===== src/rtl/bus_pkg.sv =====
// bus_pkg: shared FSM state type, wait-counter width and region compare helper.
package bus_pkg;

    localparam int WAIT_W = 4;
    localparam int CMP_W  = 32;

    typedef enum logic [2:0] {IDLE, ADDR, STROBE, WAIT, DONE} state_e;

    // I/O cycles only carry io_w meaningful address bits, so the rest are cleared before compare.
    function automatic logic region_hit(
        input logic [CMP_W-1:0] addr,
        input logic [CMP_W-1:0] base,
        input logic [CMP_W-1:0] mask,
        input logic             iom,
        input logic             region_iom,
        input int               io_w
    );
        logic [CMP_W-1:0] a;
        a = iom ? addr & ((CMP_W'(1) << io_w) - CMP_W'(1)) : addr;
        return (iom == region_iom) && (((a ^ base) & mask) == '0);
    endfunction

endpackage


===== src/rtl/region_match.sv =====
// region_match: priority address decode; the lowest matching region index wins.
module region_match
    import bus_pkg::*;
#(
    parameter int                                   ADDR_W      = 20,
    parameter int                                   IO_W        = 16,
    parameter int                                   NUM_REGIONS = 4,
    parameter logic [NUM_REGIONS-1:0][ADDR_W-1:0]   REGION_BASE = '0,
    parameter logic [NUM_REGIONS-1:0][ADDR_W-1:0]   REGION_MASK = '0,
    parameter logic [NUM_REGIONS-1:0]               REGION_IOM  = '0,
    parameter logic [NUM_REGIONS-1:0][WAIT_W-1:0]   REGION_WAIT = '0,
    parameter logic [WAIT_W-1:0]                    MISS_WAIT   = WAIT_W'(2)
) (
    input  logic [ADDR_W-1:0]      addr_i,
    input  logic                   iom_i,
    output logic [NUM_REGIONS-1:0] cs_o,
    output logic                   hit_o,
    output logic [WAIT_W-1:0]      wait_o
);

    always_comb begin
        cs_o   = '0;
        hit_o  = 1'b0;
        wait_o = MISS_WAIT;
        for (int r = NUM_REGIONS - 1; r >= 0; r--) begin
            if (region_hit(CMP_W'(addr_i), CMP_W'(REGION_BASE[r]), CMP_W'(REGION_MASK[r]),
                           iom_i, REGION_IOM[r], IO_W)) begin
                cs_o    = '0;
                cs_o[r] = 1'b1;
                hit_o   = 1'b1;
                wait_o  = REGION_WAIT[r];
            end
        end
    end

endmodule


===== src/rtl/bus_cycle_decoder.sv =====
// bus_cycle_decoder: 8088 bus glue - address latch, chip-select decode,
// wait-state FSM driving READY, and 8286 transceiver control.
module bus_cycle_decoder
    import bus_pkg::*;
#(
    parameter int                                   ADDR_W      = 20,
    parameter int                                   IO_W        = 16,
    parameter int                                   NUM_REGIONS = 4,
    parameter logic [NUM_REGIONS-1:0][ADDR_W-1:0]   REGION_BASE = '0,
    parameter logic [NUM_REGIONS-1:0][ADDR_W-1:0]   REGION_MASK = '0,
    parameter logic [NUM_REGIONS-1:0]               REGION_IOM  = '0,
    parameter logic [NUM_REGIONS-1:0][WAIT_W-1:0]   REGION_WAIT = '0,
    parameter logic [WAIT_W-1:0]                    MISS_WAIT   = WAIT_W'(2)
) (
    input  logic                   CLK,
    input  logic                   RESET_N,
    input  logic                   ALE,
    input  logic [ADDR_W-1:0]      AD_A,
    input  logic                   IOM,
    input  logic                   RD_N,
    input  logic                   WR_N,
    input  logic                   DTR,
    input  logic                   DEN,
    output logic [ADDR_W-1:0]      ADDRESS,
    output logic [NUM_REGIONS-1:0] CS,
    output logic                   READY,
    output logic                   DEC_ERR,
    output logic                   XCVR_OE_N,
    output logic                   XCVR_DIR
);

    logic [NUM_REGIONS-1:0] match_cs;
    logic                   match_hit;
    logic [WAIT_W-1:0]      match_wait;

    state_e                 state_q;
    logic [ADDR_W-1:0]      address_q;
    logic [NUM_REGIONS-1:0] cs_q;
    logic [WAIT_W-1:0]      cnt_q;
    logic                   ready_q;
    logic                   dec_err_q;
    logic                   xcvr_oe_n_q;
    logic                   xcvr_dir_q;

    // Decoding the pins directly lets CS register on the ALE edge and be valid throughout ADDR.
    region_match #(
        .ADDR_W      (ADDR_W),
        .IO_W        (IO_W),
        .NUM_REGIONS (NUM_REGIONS),
        .REGION_BASE (REGION_BASE),
        .REGION_MASK (REGION_MASK),
        .REGION_IOM  (REGION_IOM),
        .REGION_WAIT (REGION_WAIT),
        .MISS_WAIT   (MISS_WAIT)
    ) u_match (
        .addr_i (AD_A),
        .iom_i  (IOM),
        .cs_o   (match_cs),
        .hit_o  (match_hit),
        .wait_o (match_wait)
    );

    always_ff @(posedge CLK or negedge RESET_N) begin
        if (!RESET_N) begin
            state_q     <= IDLE;
            address_q   <= '0;
            cs_q        <= '0;
            cnt_q       <= '0;
            ready_q     <= 1'b1;
            dec_err_q   <= 1'b0;
            xcvr_oe_n_q <= 1'b1;
            xcvr_dir_q  <= 1'b0;
        end else begin
            dec_err_q   <= 1'b0;
            xcvr_oe_n_q <= DEN || state_q == IDLE;
            xcvr_dir_q  <= DTR && state_q != IDLE;
            if (ALE && (state_q == IDLE || state_q == DONE)) begin
                state_q   <= ADDR;
                address_q <= AD_A;
                cs_q      <= match_cs;
                cnt_q     <= match_wait;
                dec_err_q <= !match_hit;
            end else begin
                case (state_q)
                    ADDR: state_q <= STROBE;
                    STROBE: begin
                        if (!RD_N || !WR_N) begin
                            dec_err_q <= !RD_N && !WR_N;
                            state_q   <= (cnt_q != '0) ? WAIT : DONE;
                            ready_q   <= cnt_q == '0;
                        end
                    end
                    WAIT: begin
                        cnt_q <= cnt_q - WAIT_W'(1);
                        if (cnt_q <= WAIT_W'(1)) begin
                            state_q <= DONE;
                            ready_q <= 1'b1;
                        end
                    end
                    DONE: begin
                        if (RD_N && WR_N) begin
                            state_q     <= IDLE;
                            cs_q        <= '0;
                            xcvr_oe_n_q <= 1'b1;
                            xcvr_dir_q  <= 1'b0;
                        end
                    end
                    default: state_q <= IDLE;
                endcase
            end
        end
    end

    assign ADDRESS   = address_q;
    assign CS        = cs_q;
    assign READY     = ready_q;
    assign DEC_ERR   = dec_err_q;
    assign XCVR_OE_N = xcvr_oe_n_q;
    assign XCVR_DIR  = xcvr_dir_q;

endmodule


===== config.mk =====
export PLATFORM = ihp-sg13g2
export DESIGN_NAME = bus_cycle_decoder
export DESIGN_NICKNAME = d
export VERILOG_FILES = /design/src/rtl/bus_pkg.sv /design/src/rtl/region_match.sv /design/src/rtl/bus_cycle_decoder.sv
export SDC_FILE = /design/constraint.sdc
export NUM_CORES = 1
export LEC_CHECK = 0
export BUFFER_PORTS_ARGS = -buffer_cell sg13g2_buf_2
export CAP_MARGIN = 20
export CORE_MARGIN = 25
export CORE_UTILIZATION = 49
export DETAILED_ROUTE_END_ITERATION = 16
export PLACE_DENSITY = 0.8
export SLEW_MARGIN = 25
export SYNTH_ARGS = -nofsm -noshare
export SYNTH_HDL_FRONTEND = slang
export SYNTH_SLANG_ARGS = --single-unit

===== constraint.sdc =====
create_clock -name CLK -period 1.47 [get_ports CLK]
set_clock_uncertainty 0.2 [all_clocks]
set_input_delay 0.147 -clock CLK [delete_from_list [all_inputs] [get_ports CLK]]
set_output_delay 0.147 -clock CLK [all_outputs]
set_load 0.03 [all_outputs]

==> summary.txt, run 1 <==
Status
  – Outcome: finished, final reports clean

Setup path
  – Most used cell, CP: dlygate4sd3_1
  – Cell Chain, Critical Path: dlygate4sd3_1 -> buf_2 -> nor4_1 -> dlygate4sd3_1 -> a21o_1
  – Slowest-stage cell, CP: dlygate4sd3_1
  – Reg2Reg Launch Point: state_q[2]
  – Worst path required time: 1.36 ns
  – RR Endpoint: DEC_ERR
  – Reg2Reg Depth: 4
  – Crit end category: flip-flop
  – Crit path largest cell delay: 0.42 ns
  – Flop-to-flop setup slack: 0.15 ns
  – Worst Setup Path Type: in -> reg
  – Arrival time worst endpoint: 1.22 ns
  – Cell family with most CP delay: buffers and inverters
  – CP Launch Type: primary input
  – CP Buf/Inv Count: 3
  – CP Launch Point: WR_N
  – Worst-path fanout max: 2

STA
  – Setup Viol. Count Final: 0
  – Hold Worst Slack: 0.06360 ns
  – Fmax achieved: 751.6 MHz
  – Slew Limit Headroom: 0.9038
  – Slew @ Worst Pin: 0.2412 ns
  – Setup TNS: 0 ns
  – Max-fanout violation count: 0
  – Tmin final: 1.330 ns
  – Pins Over Slew Limit: 0
  – Final hold vios: 0
  – Final Cycle Share: 0.9051
  – RSZ-0062 raised after global routing: false

Floorplan
  – Initial core utilization: 0.5175
  – Die Area: 14630 um2
  – Core ar.: 4768 um2
  – Width of the die: 121.0 um
  – Ports: 56
  – Die height: 121.0 um
  – Tapcell count: 0
  – Row count: 18

Hold path
  – Min-Delay Startpoint: RD_N
  – Hold endpoint: READY
  – Worst Hold Class: in -> reg
  – Hold path depth: 3

Synthesis
  – Ys Warns: 1
  – Yosys cell types: 25
  – Leading post-synthesis cells by cell area: dfrbpq_1 64%, mux2_1 13%, o21ai_1 2.6%
  – Count leader, synth: dfrbpq_1
  – Area leader, netlist: dfrbpq_1
  – Synth Register Bits: 32
  – Sequential cell area fraction in the yosys report: 0.6353
  – Syn Area/Cell: 23.28 um2
  – Gate Count Post-Synth: 106
  – Synth top cells by count: 32 x dfrbpq_1, 17 x mux2_1, 7 x nor2_1, 7 x o21ai_1, 6 x inv_1
  – Yosys top cell area share: 0.6353
  – Mapped cell area: 2468 um2
  – Most used DFF post-synth: dfrbpq_1

CTS
  – PostCTS Resize Cnt: 0
  – Longest Clk Path Bufs: 2
  – Worst-Skew Late Latency: 0.21 ns
  – CTS tree: built
  – H-tree depth: 3
  – CTS Sinks: 32
  – Clock Pin Slew Worst Setup and Hold Paths: 0.04 ns
  – CTS root buffer: buf_4
  – Post-CTS Setup Inserts: 0
  – CTS buffer count: 9
  – Hold buffers post-CTS: 27

Finish
  – Area of the multi-input gates: 791.1 um2
  – Final Instance Area: 3507 um2
  – Diode count: 0
  – Final core occ: 0.7355
  – Filler cell count: 192
  – NumNets Final: 228
  – Share of layout cells above drive strength 1: 0.3384
  – Layout area overhead: 42.13%
  – Sequential cell area: 1568 um2

Placement
  – Final Wtd Congestion: 0.5755
  – Post-DP HPWL: 4199 um
  – IO buf count: 52
  – Placed Area: 2936 um2

Global routing
  – Total gr overflow: 0
  – Initial antenna violation count: 0
  – GRT Resource Usage Total: 0.05616
  – Largest net degree at the start of global routing: 9
  – First-pass GRT wire length: 8532 um
  – Vias in the first global route: 1222

Power
  – PD cells: 1003 nW/um2
  – Worst VDD drop: 4.247 mV
  – Leak: 111.0 nW

Routing
  – Routed Wire Length: 5558 um
  – Pre-Repair DR Iteration Count: 4
  – Vias post-DR: 1104
  – # DRC: 0
  – Initial DRC count: 112
  – Routed Antenna Nets: 0
  – Average wire per standard cell: 28.07 um
  – Vias per cell: 5.576

Job
  – Max-cap violations: 0
-- cells by family after synthesis --
kind of cell,count (synthesis),synth area share
buf+inv,11,0.04118
mux,20,0.1493
compound gates,14,0.05662
flops,32,0.6353
xor+xnor,3,0.01765
other cells,1,0.002941
simple gates,25,0.09706
-- per-stage QoR --
stage,power [mW],worst slack [ns],std cells
floorplan,2.675,0.4407,108
global placement,3.040,0.3417,162
detailed placement,3.079,0.2853,162
CTS,3.543,0.1428,198
global route,3.711,0.02800,198
finish,3.519,0.1395,198
-- final cells by class --
class,instances,area share
Sequential cell,32,0.4470
Timing Repair Buffer,86,0.2747
Multi-Input combinational cell,62,0.2256
Clock buffer,9,0.03725
Inverter,6,0.009312
Tie cell,3,0.006208
-- how the worst max path moves through the flow --
| stage | to | cells after the start |
|---|---|---|
| global route | DEC_ERR | 4 |
| floorplan | cnt_q[1] | 4 |
| global placement | ADDRESS[14] | 4 |
| CTS | DEC_ERR | 5 |
| finish | DEC_ERR | 5 |
| detailed placement | CS[0] | 5 |
-- state kept, by name (all words and copies together), names as in the netlist --
name,flops
CS,1
DEC_ERR,1
cnt_q,4
ADDRESS,20
state_q,3
XCVR_DIR,1
XCVR_OE_N,1
READY,1
-- cells in the final DEF (no fill, tap or decap), types with 4 or more instances in the layout --
master	netlist	final
buf_1	3	7
dlygate4sd3_1	0	27
buf_4	0	9
o21ai_1	7	7
buf_2	0	52
mux2_1	17	17
nor3_1	4	4
a21oi_1	4	4
inv_1	6	6
nor2_1	7	7
dfrbpq_1	32	32
-- power breakdown --
| part | switching (mW) | internal (mW) | total (mW) |
|---|---|---|---|
| combinational | 0.644 | 0.534 | 1.18 |
| sequential | 0.178 | 1.75 | 1.93 |
| clock | 0.186 | 0.223 | 0.410 |
| total | 1.01 | 2.51 | 3.52 |
-- tightest hold or removal path, stage by stage --
cell	delay (ns)
buf_2	0.06
nand2_1	0.12
a221oi_1	0.11
-- per-layer routing --
layer   vias to the layer above  track usage  wire [um]
Metal5                        -            0          0
Metal4                        0            0        136
Metal2                      499       0.1321       2718
Metal3                       34      0.09642       2703
Metal1                      571            -          -
No activity file was read; power rests on OpenSTA's default activity.
==> run 2, diff against run 1 <==
--- a/config.mk
+++ b/config.mk
@@ -5,12 +5,13 @@
 export SDC_FILE = /design/constraint.sdc
 export NUM_CORES = 1
 export LEC_CHECK = 0
+export ABC_AREA = 1
 export BUFFER_PORTS_ARGS = -buffer_cell sg13g2_buf_2
 export CAP_MARGIN = 20
 export CORE_MARGIN = 25
-export CORE_UTILIZATION = 49
+export CORE_UTILIZATION = 50
 export DETAILED_ROUTE_END_ITERATION = 16
-export PLACE_DENSITY = 0.8
+export PLACE_DENSITY = 0.81
 export SLEW_MARGIN = 25
 export SYNTH_ARGS = -nofsm -noshare
 export SYNTH_HDL_FRONTEND = slang
==> run 2 against run 1 <==
  * Design area is 4.4% higher
  * Via count rose by 8.1%
  * Global-route usage down 0.14 points
  * Critical endpoint is now XCVR_DIR
==> summary.txt, run 2 <==
Finish
  – NumNets Final: 251
  – Diode count: 0
  – Final Instance Area: 3663 um2
  – Max reg flops: 20
  – Layout area overhead: 38.29%
  – Commonest non-fill, non-tap cell in the layout: buf_2
  – Final Non-Filler Cells: 221
  – Most frequent cells in the layout: 53 x buf_2, 32 x dfrbpq_1, 29 x dlygate4sd3_1
  – Share of layout cells above drive strength 1: 0.3258
  – Filler cell count: 188

Setup path
  – Reg2Reg Depth: 5
  – RR Endpoint: XCVR_DIR
  – Slowest-stage cell, CP: dlygate4sd3_1
  – Arrival time worst endpoint: 1.26 ns
  – Cell Chain, Critical Path: nor2_2 -> nand3_1 -> nor2_1 -> nor3_1 -> dlygate4sd3_1
  – CP Launch Type: flip-flop
  – Worst path required time: 1.36 ns
  – Worst Setup Path Type: reg -> reg
  – Reg2Reg Launch Point: state_q[0]
  – Crit path largest cell delay: 0.38 ns
  – Flop-to-flop setup slack: 0.11 ns
  – Worst-path fanout max: 7
  – Crit end category: flip-flop

Placement
  – Placed Area: 3059 um2
  – IO buf count: 52
  – Placed cell count: 183
  – Post-DP HPWL: 4367 um
  – Final Wtd Congestion: 0.5443

STA
  – Tmin final: 1.363 ns
  – RSZ-0062 raised after global routing: false
  – Final Cycle Share: 0.9275
  – Max-fanout violation count: 0
  – Slew Limit Headroom: 0.9047
  – Final hold vios: 0
  – Fmax achieved: 733.5 MHz
  – Slew @ Worst Pin: 0.2389 ns
  – Pins Over Slew Limit: 0
  – Setup TNS: 0 ns
  – Setup Viol. Count Final: 0

Status
  – Outcome: finished, final reports clean

Floorplan
  – Initial core utilization: 0.5407
  – Die Area: 15080 um2
  – Width of the die: 122.8 um
  – Ports: 56
  – Tapcell count: 0
  – Die height: 122.8 um
  – Row count: 18
  – Core ar.: 4899 um2

Synthesis
  – Count leader, synth: dfrbpq_1
  – Synth top cells by count: 32 x dfrbpq_1, 17 x mux2_1, 13 x nand2_1, 11 x inv_1, 9 x nor2_1
  – Area leader, netlist: dfrbpq_1
  – Leading post-synthesis cells by cell area: dfrbpq_1 59%, mux2_1 12%, nand2_1 3.6%
  – Mapped cell area: 2649 um2
  – Sequential cell area fraction in the yosys report: 0.5918
  – Gate Count Post-Synth: 127
  – Most used DFF post-synth: dfrbpq_1
  – Yosys cell types: 24
  – Yosys top cell area share: 0.5918
  – Ys Warns: 1
  – Syn Area/Cell: 20.86 um2
  – Synth Register Bits: 32

Global routing
  – Initial antenna violation count: 0
  – Total gr overflow: 0
  – GRT Resource Usage Total: 0.05473
  – First-pass GRT wire length: 9100 um
  – Vias in the first global route: 1344
  – Largest net degree at the start of global routing: 9

Routing
  – Routed Antenna Nets: 0
  – Vias post-DR: 1193
  – Routed Wire Length: 5815 um
  – # DRC: 0
  – Initial DRC count: 108
  – Pre-Repair DR Iteration Count: 4
  – Vias per cell: 5.398
  – Average wire per standard cell: 26.31 um

Hold path
  – Min-Delay Startpoint: RD_N
  – Hold path depth: 4
  – Hold endpoint: state_q[2]
  – Worst Hold Class: in -> reg

Power
  – Worst VDD drop: 11.49 mV
  – Leak: 112.8 nW
  – PD cells: 992.8 nW/um2

CTS
  – CTS Sinks: 32
  – CTS buffer count: 9
  – Worst-Skew Late Latency: 0.21 ns
  – H-tree depth: 3
  – Clock Pin Slew Worst Setup and Hold Paths: 0.04 ns
  – CTS tree: built
  – CTS root buffer: buf_4
  – PostCTS Resize Cnt: 0
  – Longest Clk Path Bufs: 2

Job
  – Max-cap violations: 0
run 2: cell count changes after synthesis, moves of 2 or more:
cell	before	now
inv_1	6	11
nor4_1	2	0
nand3_1	1	6
a21oi_1	4	8
xnor2_1	3	1
nand2_1	1	13
nor2_1	7	9
nor2b_2	0	2
buf_16	0	2
and2_1	2	0
o21ai_1	7	1
run 2: layer usage:
layer	wire length, um	up-vias	global-route usage
Metal1	-	626	-
Metal5	0	-	0
Metal3	2412	26	0.08036
Metal4	156	0	0
Metal2	3246	541	0.1462
run 2: area by class of cell:
cell class                      instances  area, um2  area share
Clock buffer                            9      130.6     0.03566
Timing Repair Buffer                   89       1005      0.2744
Inverter                               12      70.76     0.01932
Multi-Input combinational cell         76      867.3      0.2368
Sequential cell                        32       1568      0.4279
Tie cell                                3      21.77    0.005944
run 2: cell families (layout without fill, tap and decap cells):
kind of cell | after synthesis | after routing | synth area share
XOR/XNOR | 1 | 1 | 0.005479
AO/OA/AOI/OAI | 10 | 10 | 0.03562
flip-flops | 32 | 32 | 0.5918
other | 1 | 3 | 0.002740
AND/OR/NAND/NOR | 45 | 45 | 0.1473
buffers and inverters | 18 | 110 | 0.07808
multiplexers | 20 | 20 | 0.1390
run 2: worst max path at each step:
stage	endpoint	start	cells after the start	slack [ns]
finish	XCVR_DIR	state_q[0]	5	0.11
global route	XCVR_DIR	state_q[0]	5	0.02
CTS	XCVR_OE_N	state_q[0]	5	0.12
detailed placement	ADDRESS[12]	state_q[0]	4	0.29
global placement	ADDRESS[11]	state_q[0]	4	0.36
floorplan	ADDRESS[0]	state_q[0]	5	0.50
run 2: critical path, delay by kind of cell, from the launching register on:
family	cells	cell delay, ns
buffers and inverters	1	0.38
and+or+nand+nor	4	0.42
DFF	1	0.25
run 2: stage by stage:
step / hold slack, ns / util / setup slack [ns] / total power, mW
after floorplan: 0.005720 / - / 0.4972 / 2.816
after global placement: 0.07045 / 0.6244 / 0.3612 / 3.133
after detailed placement: 0.08019 / 0.6244 / 0.2907 / 3.170
after CTS: 0.05923 / 0.7478 / 0.1238 / 3.655
after global routing: 0.08465 / 0.7478 / 0.02242 / 3.840
final: 0.08384 / 0.7478 / 0.1066 / 3.637
run 2: what timing repair did:
item / CTS / global route
hold endpoints to repair: 26 / 0
setup buffers: 0 / 0
hold buffers: 29 / 0
run 2: report_power, final:
part / internal, mW / switching (mW)
registers: 1.75 / 0.172
logic: 0.595 / 0.706
clock network: 0.223 / 0.194
